$ cat config.mk
export PLATFORM = ihp-sg13g2
export DESIGN_NAME = adder_tree_pipe
export DESIGN_NICKNAME = d
export VERILOG_FILES = /design/src/rtl/adder_tree_pkg.sv /design/src/rtl/adder_tree_stage.sv /design/src/rtl/adder_tree_pipe.sv
export SDC_FILE = /design/constraint.sdc
export NUM_CORES = 1
export LEC_CHECK = 0
export BUFFER_PORTS_ARGS = -buffer_cell sg13g2_buf_4
export CORE_MARGIN = 20
export CORE_UTILIZATION = 30
export DETAILED_ROUTE_END_ITERATION = 16
export HOLD_SLACK_MARGIN = 0.15
export PLACE_DENSITY = 0.46
export REMOVE_ABC_BUFFERS = 1
export SLEW_MARGIN = 20
export SYNTH_ARGS = -nofsm -noshare
export SYNTH_HDL_FRONTEND = slang
export SYNTH_SLANG_ARGS = --single-unit
$ cat constraint.sdc
create_clock -name clk -period 3.2 [get_ports clk]
set_input_delay 0.48 -clock clk [delete_from_list [all_inputs] [get_ports clk]]
set_output_delay 0.48 -clock clk [all_outputs]
set_load 0.005 [all_outputs]
$ cat src/rtl/adder_tree_pkg.sv
// Shared helpers for the pipelined adder tree.
// Provides the constant functions used to size the tree: level count,
// sum width, element count and bus offset per level. It also provides
// the lane extension function used at the tree input.
package adder_tree_pkg;

    // Wide enough for any lane or sum this block is expected to carry.
    localparam int EXT_W = 64;

    // Ceiling log2; clog2(0) = clog2(1) = 0.
    function automatic int clog2(input int value);
        int res;
        res = 32'sd0;
        for (int i = 0; i < 31; i++) begin
            if ((32'sd1 << i) < value) begin
                res = i + 32'sd1;
            end else begin
                res = res;
            end
        end
        return res;
    endfunction

    // Number of pipeline stages; a single lane still gets one register.
    function automatic int levels(input int bank);
        return (bank <= 32'sd1) ? 32'sd1 : clog2(bank);
    endfunction

    // Full-precision sum width; cannot overflow.
    function automatic int sum_width(input int word, input int bank);
        return word + clog2(bank);
    endfunction

    // Elements present at tree level k: ceil(bank / 2^k).
    function automatic int level_count(input int bank, input int k);
        return (bank + (32'sd1 << k) - 32'sd1) >> k;
    endfunction

    // Element offset of level k inside the flattened tree bus.
    function automatic int level_offset(input int bank, input int k);
        int acc;
        acc = 32'sd0;
        for (int j = 0; j < k; j++) begin
            acc = acc + level_count(bank, j);
        end
        return acc;
    endfunction

    // Extend the low 'word' bits of lane to EXT_W, sign or zero filled.
    function automatic logic [EXT_W-1:0] lane_ext(input logic [EXT_W-1:0] lane,
                                                  input int              word,
                                                  input logic            sgn);
        logic [EXT_W-1:0] keep;
        logic             msb;
        logic [EXT_W-1:0] res;
        keep = ~({EXT_W{1'b1}} << word);
        msb  = |(lane & (EXT_W'(1) << (word - 32'sd1)));
        if (sgn && msb) begin
            res = lane | ~keep;
        end else begin
            res = lane & keep;
        end
        return res;
    endfunction

endpackage

$ cat src/rtl/adder_tree_stage.sv
// One level of the adder tree: N elements in, ceil(N/2) registered out.
// Ports:
//   clk_i, rst_i          clock, synchronous active-high reset
//   up_valid_i/up_ready_o handshake with the previous level (or block input)
//   up_data_i, up_tag_i   N packed elements and their tag
//   dn_valid_o/dn_ready_i handshake with the next level (or block output)
//   dn_data_o, dn_tag_o   ceil(N/2) packed registered sums and tag
module adder_tree_stage
    import adder_tree_pkg::*;
#(
    parameter int N         = 2,
    parameter int WIDTH     = 10,
    parameter int TAG_WIDTH = 1
) (
    input  logic                         clk_i,
    input  logic                         rst_i,
    input  logic                         up_valid_i,
    output logic                         up_ready_o,
    input  logic [N*WIDTH-1:0]           up_data_i,
    input  logic [TAG_WIDTH-1:0]         up_tag_i,
    output logic                         dn_valid_o,
    input  logic                         dn_ready_i,
    output logic [((N+1)/2)*WIDTH-1:0]   dn_data_o,
    output logic [TAG_WIDTH-1:0]         dn_tag_o
);

    localparam int M = (N + 1) / 2;

    logic                 valid_q, valid_d;
    logic [M*WIDTH-1:0]   data_q,  data_d;
    logic [TAG_WIDTH-1:0] tag_q,   tag_d;
    logic [M*WIDTH-1:0]   sum_s;
    logic                 load_s;

    // A stage can take new data when empty or when its content leaves now.
    assign up_ready_o = !valid_q || dn_ready_i;
    assign load_s     = up_valid_i && up_ready_o;

    // Pairwise adders; a trailing odd element passes through as if added to 0.
    for (genvar j = 0; j < M; j++) begin : g_pair
        if (2 * j + 1 < N) begin : g_add
            assign sum_s[j*WIDTH +: WIDTH] = up_data_i[(2*j)*WIDTH +: WIDTH]
                                           + up_data_i[(2*j+1)*WIDTH +: WIDTH];
        end else begin : g_fwd
            assign sum_s[j*WIDTH +: WIDTH] = up_data_i[(2*j)*WIDTH +: WIDTH];
        end
    end

    // Next-state: data only moves on a load; valid drops on hand-off alone.
    always_comb begin
        valid_d = valid_q;
        data_d  = data_q;
        tag_d   = tag_q;
        if (load_s) begin
            valid_d = 1'b1;
            data_d  = sum_s;
            tag_d   = up_tag_i;
        end else if (dn_ready_i) begin
            valid_d = 1'b0;
        end else begin
            valid_d = valid_q;
        end
    end

    // Stage registers with synchronous reset.
    always_ff @(posedge clk_i) begin
        if (rst_i) begin
            valid_q <= 1'b0;
            data_q  <= '0;
            tag_q   <= '0;
        end else begin
            valid_q <= valid_d;
            data_q  <= data_d;
            tag_q   <= tag_d;
        end
    end

    assign dn_valid_o = valid_q;
    assign dn_data_o  = data_q;
    assign dn_tag_o   = tag_q;

endmodule

$ cat src/rtl/adder_tree_pipe.sv
// Pipelined, flow-controlled reduction of BANK_SIZE lanes to one sum.
// Ports:
//   clk, rst             clock, synchronous active-high reset
//   in_valid/in_ready    operand-set handshake
//   in_data, in_tag      packed lanes (lane i at [i*WORD_SIZE +: WORD_SIZE]) and tag
//   out_valid/out_ready  sum handshake
//   out_data, out_tag    full-precision sum and the tag of its operand set
module adder_tree_pipe
    import adder_tree_pkg::*;
#(
    parameter int  WORD_SIZE = 8,
    parameter int  BANK_SIZE = 4,
    parameter int  SIGNED    = 0,
    parameter int  TAG_WIDTH = 1,
    localparam int LEVELS    = levels(BANK_SIZE),
    localparam int OUT_WIDTH = sum_width(WORD_SIZE, BANK_SIZE)
) (
    input  logic                          clk,
    input  logic                          rst,
    input  logic                          in_valid,
    output logic                          in_ready,
    input  logic [WORD_SIZE*BANK_SIZE-1:0] in_data,
    input  logic [TAG_WIDTH-1:0]          in_tag,
    output logic                          out_valid,
    input  logic                          out_ready,
    output logic [OUT_WIDTH-1:0]          out_data,
    output logic [TAG_WIDTH-1:0]          out_tag
);

    // Every level's elements live side by side in one flat bus; level k
    // starts at element level_offset(BANK_SIZE, k).
    localparam int BUS_W   = OUT_WIDTH * level_offset(BANK_SIZE, LEVELS + 1);
    localparam int OUT_OFF = OUT_WIDTH * level_offset(BANK_SIZE, LEVELS);

    logic [BUS_W-1:0]     tree_s;
    logic                 vld_s [LEVELS+1];
    logic                 rdy_s [LEVELS+1];
    logic [TAG_WIDTH-1:0] tag_s [LEVELS+1];

    // Level 0: each lane widened to the final sum width.
    for (genvar i = 0; i < BANK_SIZE; i++) begin : g_ext
        assign tree_s[i*OUT_WIDTH +: OUT_WIDTH] =
            OUT_WIDTH'(lane_ext(EXT_W'(in_data[i*WORD_SIZE +: WORD_SIZE]),
                                WORD_SIZE, SIGNED != 0));
    end

    assign vld_s[0]      = in_valid;
    assign tag_s[0]      = in_tag;
    assign rdy_s[LEVELS] = out_ready;

    for (genvar k = 0; k < LEVELS; k++) begin : g_stage
        localparam int N_K     = level_count(BANK_SIZE, k);
        localparam int M_K     = level_count(BANK_SIZE, k + 1);
        localparam int OFF_IN  = OUT_WIDTH * level_offset(BANK_SIZE, k);
        localparam int OFF_OUT = OUT_WIDTH * level_offset(BANK_SIZE, k + 1);

        adder_tree_stage #(
            .N         (N_K),
            .WIDTH     (OUT_WIDTH),
            .TAG_WIDTH (TAG_WIDTH)
        ) u_stage (
            .clk_i      (clk),
            .rst_i      (rst),
            .up_valid_i (vld_s[k]),
            .up_ready_o (rdy_s[k]),
            .up_data_i  (tree_s[OFF_IN +: N_K*OUT_WIDTH]),
            .up_tag_i   (tag_s[k]),
            .dn_valid_o (vld_s[k+1]),
            .dn_ready_i (rdy_s[k+1]),
            .dn_data_o  (tree_s[OFF_OUT +: M_K*OUT_WIDTH]),
            .dn_tag_o   (tag_s[k+1])
        );
    end

    assign in_ready  = rdy_s[0];
    assign out_valid = vld_s[LEVELS];
    assign out_data  = tree_s[OUT_OFF +: OUT_WIDTH];
    assign out_tag   = tag_s[LEVELS];

endmodule

==> summary.md, run 1 <==
| Metric | Value |
|---|---|
| Run status | `completed` |
| Fill cells | `886` |
| Worst Skew | `0.00221 ns` |
| RSZ-0062 raised after global routing | `false` |
| Vias/cell | `5.46` |
| Setup Viol. Count Final | `0` |
| CTS root buf | `buf_4` |
| Final global-route overflow total | `0` |
| Count of cell types in the netlist | `31` |
| Core ar. | `0.0134 mm^2` |
| Final Cycle Share | `48.7%` |
| Port Buffers | `49` |
| Max-slew violations | `0` |
| Hold path endpoint | `g_stage[1].u_stage.dn_data_o[1]$_SDFFE_PP0P_` |
| Routability congestion estimate | `0.504` |
| FF+latch count, synth | `32` |
| Crit. End Element | `flop` |
| Router iterations before antenna repair | `4` |
| Clock Pin Slew Worst Setup and Hold Paths | `0.04 ns` |
| Total Neg Setup Slack | `0 ns` |
| Boundary pin count | `50` |
| Initial antenna violation count | `0` |
| Compound-Gate Fraction of Synth Area | `15.9%` |
| Syn_area_per_cell | `14.2 um^2` |
| Clk sinks | `32` |
| Reg2Reg Depth | `8` |
| Crit path max fanout | `5` |
| Worst-skew pair later-pin latency | `0.22 ns` |
| Multiplexer area fraction after synthesis | `0.473%` |
| Critical path launch point type | `input port` |
| Final Hold Vio Count | `0` |
| HP Class | `reg -> reg` |
| Max clock buf depth | `2` |
| H-Tree Depth | `3` |
| Fin crit period | `1.56 ns` |
| Yosys warns | `1` |
| Die height | `159 um` |
| Crit path DAT | `1.65 ns` |
| Drt wl/cell | `20.6 um` |
| CP required | `3.29 ns` |
| Hold Buf Count CTS | `0` |
| Placed cell areas | `0.00513 mm^2` |
| Register area share after synthesis | `37.1%` |
| CTS tree | `done` |
| WS Path Type | `in -> reg` |
| WHS | `0.299 ns` |
| Nets | `428` |
| ANT nets after route | `0` |
| Tap cells | `0` |
| Most common cell after layout, fill and taps aside | `buf_4` |
| Slew of the pin with the lowest slew margin | `0.244 ns` |
| First-pass GRT wire length | `13100 um` |
| Largest net degree at the start of global routing | `9` |
| Die area | `0.0252 mm^2` |
| Simple-gate share of the synthesized area | `28.0%` |
| Number of cell rows | `30` |
| PwrDens | `186 mW/mm^2` |
| GRT Total Usage | `4.52%` |
| Number of global-route vias before repair | `2269` |
| Initial Util | `31.5%` |
| DP HPWL | `6580 um` |
| Layout Area Growth over Synthesis | `24.7%` |
| Iter 0 DRT Violations | `65` |
| Peak supply drop | `0.00626 V` |
| Post-route DRC | `0` |
| Die extent in x | `159 um` |
| Post-Syn Area | `0.00422 mm^2` |
| Cts bufs inserted | `9` |
| Post-CTS sizing | `0` |
| Leakage Power | `525 nW` |
| Routed Wire Length | `8030 um` |
| ANT cells | `0` |
| Register Area | `0.00157 mm^2` |
| Largest family of logic cells by synthesized area | `simple AND/OR/NAND/NOR gates` |
| Hold path startpoint | `g_stage[1].u_stage.dn_data_o[1]$_SDFFE_PP0P_` |
| Max Clk Rate | `641 MHz` |
| Commonest non-fill, non-tap cells in the layout | `buf_4 (58), nand2_1 (47), a21oi_1 (32), dfrbpq_1 (32), tiehi (32)` |
| Post CTS Setup Buffer Count | `0` |
| Fraction of layout cells with a size suffix above 1 | `15.9%` |
| Core Util, Final | `39.3%` |
| Slew headroom | `90.2%` |
| DR vias | `2123` |
| Mapped Cells | `298` |
| Post-synthesis xor/xnor area fraction | `14.4%` |
| Reg-to-Reg Start | `g_stage[1].u_stage.dn_valid_o$_SDFFE_PP0P_` |
| Max Cap Violations | `0` |
| Reg-to-Reg End | `g_stage[0].u_stage.dn_data_o[16]$_SDFFE_PP0P_` |
| Fin area | `0.00527 mm^2` |
| Max-fanout violation count | `0` |
| Hold Path Cell Cnt | `2` |
| Worst reg2reg setup slack | `1.83 ns` |
| Area occupied by multi-input gates | `0.00248 mm^2` |
-- cell families (layout without fill, tap and decap cells) --
logic type      Yosys count  count (layout)
compound gates           66              66
xor+xnor                 42              42
buf+inv                  20              80
flops                    32              32
mux                       1               1
other cells               1              32
simple gates            136             136
-- state kept, by name (all words and copies together) (netlist names) --
signal,count
g_stage.u_stage.dn_data_o,28
g_stage.u_stage.dn_valid_o,2
g_stage.u_stage.dn_tag_o,2
-- synth_stat cells --
cell | n | area share, %
dfrbpq_1 | 32 | 37
buf_8 | 1 | 0.56
nor2_1 | 30 | 5.2
a22oi_1 | 4 | 1.0
nor3_2 | 1 | 0.39
or2_1 | 7 | 1.5
inv_1 | 10 | 1.3
o21ai_1 | 17 | 3.7
a21o_2 | 1 | 0.34
mux2_2 | 1 | 0.47
nand3_1 | 11 | 2.4
xnor2_1 | 26 | 8.9
and3_1 | 3 | 0.90
xor2_1 | 16 | 5.5
and4_1 | 1 | 0.34
or4_1 | 1 | 0.34
and2_1 | 5 | 1.1
nand4_1 | 6 | 1.5
nand2_1 | 47 | 8.1
tiehi | 1 | 0.17
a21o_1 | 3 | 0.90
nor4_2 | 1 | 0.52
nor4_1 | 3 | 0.77
nand3b_1 | 1 | 0.30
nor3_1 | 10 | 2.1
buf_1 | 6 | 1.0
or3_1 | 7 | 2.1
buf_4 | 3 | 1.0
a21oi_1 | 32 | 6.9
a221oi_1 | 9 | 3.1
nand2b_1 | 2 | 0.43
-- where the power goes --
part	switching, mW	internal [mW]	total (mW)
registers	0.0190	0.580	0.599
clock network	0.0939	0.103	0.197
logic	0.0902	0.0921	0.182
total	0.203	0.775	0.979
-- layer usage --
layer | vias up | routed length (um) | share of wire (%) | GRT usage, %
Metal1 | 1215 | - | - | -
Metal2 | 902 | 4090 | 51 | 10.4
Metal3 | 6 | 3900 | 49 | 7.91
Metal4 | 0 | 35 | 0.44 | 0
Metal5 | - | 0 | 0 | 0
-- worst max-delay path by stage --
stage / startpoint / slack [ns] / end / cells past startpoint
final: in_data[24] / 1.64 / g_stage[0].u_stage.dn_data_o[17]$_SDFFE_PP0P_ / 8
after global routing: out_ready / 1.55 / g_stage[0].u_stage.dn_data_o[16]$_SDFFE_PP0P_ / 9
after CTS: out_ready / 1.65 / g_stage[0].u_stage.dn_data_o[7]$_SDFFE_PP0P_ / 8
after detailed placement: out_ready / 1.41 / g_stage[0].u_stage.dn_data_o[7]$_SDFFE_PP0P_ / 8
after global placement: in_data[24] / 1.45 / g_stage[0].u_stage.dn_data_o[17]$_SDFFE_PP0P_ / 8
after floorplan: out_ready / 1.71 / g_stage[0].u_stage.dn_data_o[16]$_SDFFE_PP0P_ / 6
-- worst max-delay path, stage by stage --
cell and delay, ns:
buf_4 0.07, a22oi_1 0.09, o21ai_1 0.23, a221oi_1 0.15, nor4_2 0.23, a21o_2 0.16, a221oi_1 0.09, a221oi_1 0.15
-- through the flow --
stage                     setup slack, ns  total power, mW  instances
final                                1.64            0.979        389
after detailed placement             1.41            0.791        380
after global routing                 1.55             1.03        389
after CTS                            1.65            0.992        389
after floorplan                      1.71            0.711        319
after global placement               1.45            0.790        380
-- layout make-up --
cell class                      instances  share of cell area (%)
Tie cell                               32                    4.41
Multi-Input combinational cell        245                    47.1
Clock buffer                            9                    2.48
Timing Repair Buffer                   61                    15.2
Inverter                               10                    1.03
Sequential cell                        32                    29.8
Power figures use the tool's default switching activity.
==> run 2: changes to the inputs <==
--- a/config.mk
+++ b/config.mk
@@ -5,12 +5,13 @@
 export SDC_FILE = /design/constraint.sdc
 export NUM_CORES = 1
 export LEC_CHECK = 0
+export ABC_AREA = 1
 export BUFFER_PORTS_ARGS = -buffer_cell sg13g2_buf_4
 export CORE_MARGIN = 20
 export CORE_UTILIZATION = 30
 export DETAILED_ROUTE_END_ITERATION = 16
 export HOLD_SLACK_MARGIN = 0.15
-export PLACE_DENSITY = 0.46
+export PLACE_DENSITY = 0.47
 export REMOVE_ABC_BUFFERS = 1
 export SLEW_MARGIN = 20
 export SYNTH_ARGS = -nofsm -noshare
==> constraint.sdc (replaced) <==
create_clock -name clk -period 1.6 [get_ports clk]
set_input_delay 0.24 -clock clk [delete_from_list [all_inputs] [get_ports clk]]
set_output_delay 0.24 -clock clk [all_outputs]
set_load 0.005 [all_outputs]
==> run 2 against run 1 <==
Effect of this change:
- register-to-register slack worse by 1.6 ns
- via count down 24%
- sequential power up 99%
- largest cell class unchanged
- highest routed layer unchanged
==> summary.md, run 2 <==
| Metric | Value |
|---|---|
| Slew headroom | `92.4%` |
| Placed cells | `319` |
| Worst reg2reg setup slack | `0.27 ns` |
| Vias/cell | `4.90` |
| Post-route DRC | `0` |
| Fill cells | `758` |
| DP HPWL | `5260 um` |
| WS Path Type | `reg -> reg` |
| Most frequent cell after synthesis | `a21oi_1` |
| Core ar. | `0.0115 mm^2` |
| CP max stage cell | `dfrbpq_1` |
| Share of the synthesized area in the top cell type | `43.7%` |
| Fin crit period | `1.33 ns` |
| Most frequent CP cell | `nand2_2` |
| Crit path DAT | `1.43 ns` |
| Final Hold Vio Count | `0` |
| Largest net degree at the start of global routing | `9` |
| Max clock buf depth | `2` |
| Syn_area_per_cell | `15.3 um^2` |
| Post-route setup slack | `0.271 ns` |
| Setup Viol. Count Final | `0` |
| Peak supply drop | `0.00715 V` |
| Total Neg Setup Slack | `0 ns` |
| Run status | `completed` |
| Port Buffers | `49` |
| Pwr Total | `1.91 mW` |
| Yosys warns | `1` |
| Worst-skew pair later-pin latency | `0.22 ns` |
| ANT nets after route | `0` |
| Placed cell areas | `0.00454 mm^2` |
| Drt wl/cell | `19.5 um` |
| CTS tree | `done` |
| Fraction of layout cells with a size suffix above 1 | `27.1%` |
| Critical Path Max Stage Delay | `0.21 ns` |
| Routed Wire Length | `6400 um` |
| Die area | `0.0223 mm^2` |
| Synth area leader | `dfrbpq_1` |
| Hold Buf Count CTS | `0` |
| Clock Pin Slew Worst Setup and Hold Paths | `0.04 ns` |
| GRT Total Usage | `4.26%` |
| Max Clk Rate | `752 MHz` |
| FF+latch count, synth | `32` |
| Crit. End Element | `flop` |
| Post-placement setup slack | `0.124 ns` |
| Commonest cells post-synth | `a21oi_1 (35), dfrbpq_1 (32), nand2_1 (31)` |
| Area contributors post-synth | `dfrbpq_1 (44%), a21oi_1 (8.9%), nand2_2 (8.8%)` |
| Worst Skew | `0.00161 ns` |
| Register area share after synthesis | `43.7%` |
| HP Class | `in -> reg` |
| Max Cap Violations | `0` |
| Number of global-route vias before repair | `1765` |
| Initial Util | `31.1%` |
| Post-CTS sizing | `0` |
| Count of cell types in the netlist | `18` |
| Max-slew violations | `0` |
| Post-synth top flop | `dfrbpq_1` |
| Core Util, Final | `40.5%` |
| ANT cells | `0` |
| Layout Area Growth over Synthesis | `30.3%` |
| Clk sinks | `32` |
| Nets | `367` |
| Leakage Power | `449 nW` |
| Post CTS Setup Buffer Count | `0` |
| First-pass GRT wire length | `10300 um` |
| Die height | `149 um` |
| Die extent in x | `149 um` |
| Critical path launch point type | `flop` |
| Boundary pin count | `50` |
| H-Tree Depth | `3` |
| Routability congestion estimate | `0.491` |
| WHS | `0.175 ns` |
| CP required | `1.70 ns` |
| Post-Syn Area | `0.00358 mm^2` |
| Fin area | `0.00467 mm^2` |
| Commonest non-fill, non-tap cells in the layout | `buf_4 (58), a21oi_1 (35), dfrbpq_1 (32), tiehi (32), nand2_1 (31)` |
| Iter 0 DRT Violations | `51` |
| Crit-path cells | `nand2_2 > o21ai_1 > nand2_1 > nand2_2 > nand2_2 > nand2_2 > nand2_2 > nand2_2 > nand2_2 > nand2_2 > nand2_2 > nand2_2 > nand2_2 > nand2_1 > nand2_1 > nand3_1 > a21oi_1` |
| Final global-route overflow total | `0` |
| Max-fanout violation count | `0` |
| RSZ-0062 raised after global routing | `false` |
| PwrDens | `409 mW/mm^2` |
| Max reg flops | `28` |
| Layout Cells excl Fill | `328` |
| Router iterations before antenna repair | `2` |
| Final Cycle Share | `83.1%` |
| DR vias | `1606` |
| Slew of the pin with the lowest slew margin | `0.191 ns` |
| Mapped Cells | `234` |
| Tap cells | `0` |
| Initial antenna violation count | `0` |
| Cts bufs inserted | `9` |
| Number of cell rows | `28` |
| Most common cell after layout, fill and taps aside | `buf_4` |
| CTS root buf | `buf_4` |
| Crit path max fanout | `3` |
run 2: changes by cell type after synthesis, sizes merged, moves of 7 or more:
| cell | delta |
|---|---|
| a221oi | -9 |
| nand2 | +13 |
| nor2 | -23 |
| nor3 | -11 |
| o21ai | +11 |
| or2 | -7 |
| or3 | -7 |
run 2: cell type report:
| cell class | count | area (um^2) | area share (%) |
|---|---|---|---|
| multi-input combinational | 183 | 1880 | 40.2 |
| sequential | 32 | 1570 | 33.6 |
| timing repair buffer | 62 | 806 | 17.2 |
| tie | 32 | 232 | 4.97 |
| clock buffer | 9 | 131 | 2.80 |
| inverter | 10 | 56.2 | 1.20 |
run 2: worst paths after layout:
kind | cells after the start | end | start
worst max-delay path | 17 | g_stage[1].u_stage.dn_data_o[8]$_SDFFE_PP0P_ | g_stage[0].u_stage.dn_data_o[10]$_SDFFE_PP0P_
worst min-delay path | 2 | g_stage[0].u_stage.dn_valid_o$_SDFFE_PP0P_ | rst
worst max register to register | 17 | g_stage[1].u_stage.dn_data_o[8]$_SDFFE_PP0P_ | g_stage[0].u_stage.dn_data_o[10]$_SDFFE_PP0P_
worst min register to register | 2 | g_stage[1].u_stage.dn_tag_o$_SDFFE_PP0P_ | g_stage[0].u_stage.dn_tag_o$_SDFFE_PP0P_
run 2: power by group:
group	total [mW]	switching (mW)	internal [mW]
logic	0.323	0.157	0.166
clock network	0.395	0.190	0.205
registers	1.19	0.0307	1.16
total	1.91	0.378	1.53
run 2: logic make-up (layout without fill, tap and decap cells):
group	count (synthesis)	after routing	share of synthesized area, %
buffers and inverters	18	81	3.65
and+or+nand+nor	77	77	19.1
DFF	32	32	43.7
other	1	32	0.203
xor gates and xnor gates	41	41	16.6
AOI/OAI and AO/OA	65	65	16.7
run 2: worst max-delay path, delay by kind of cell (launching register included):
kind               cells  cell delay, ns
AOI/OAI and AO/OA      2            0.20
DFF                    1            0.21
and+or+nand+nor       15            0.80
run 2: metal layers:
metal	up-vias	wire (um)	track usage, %
Metal5	-	0	0
Metal4	0	9	0
Metal3	4	2680	6.89
Metal2	655	3710	10.6
Metal1	947	-	-
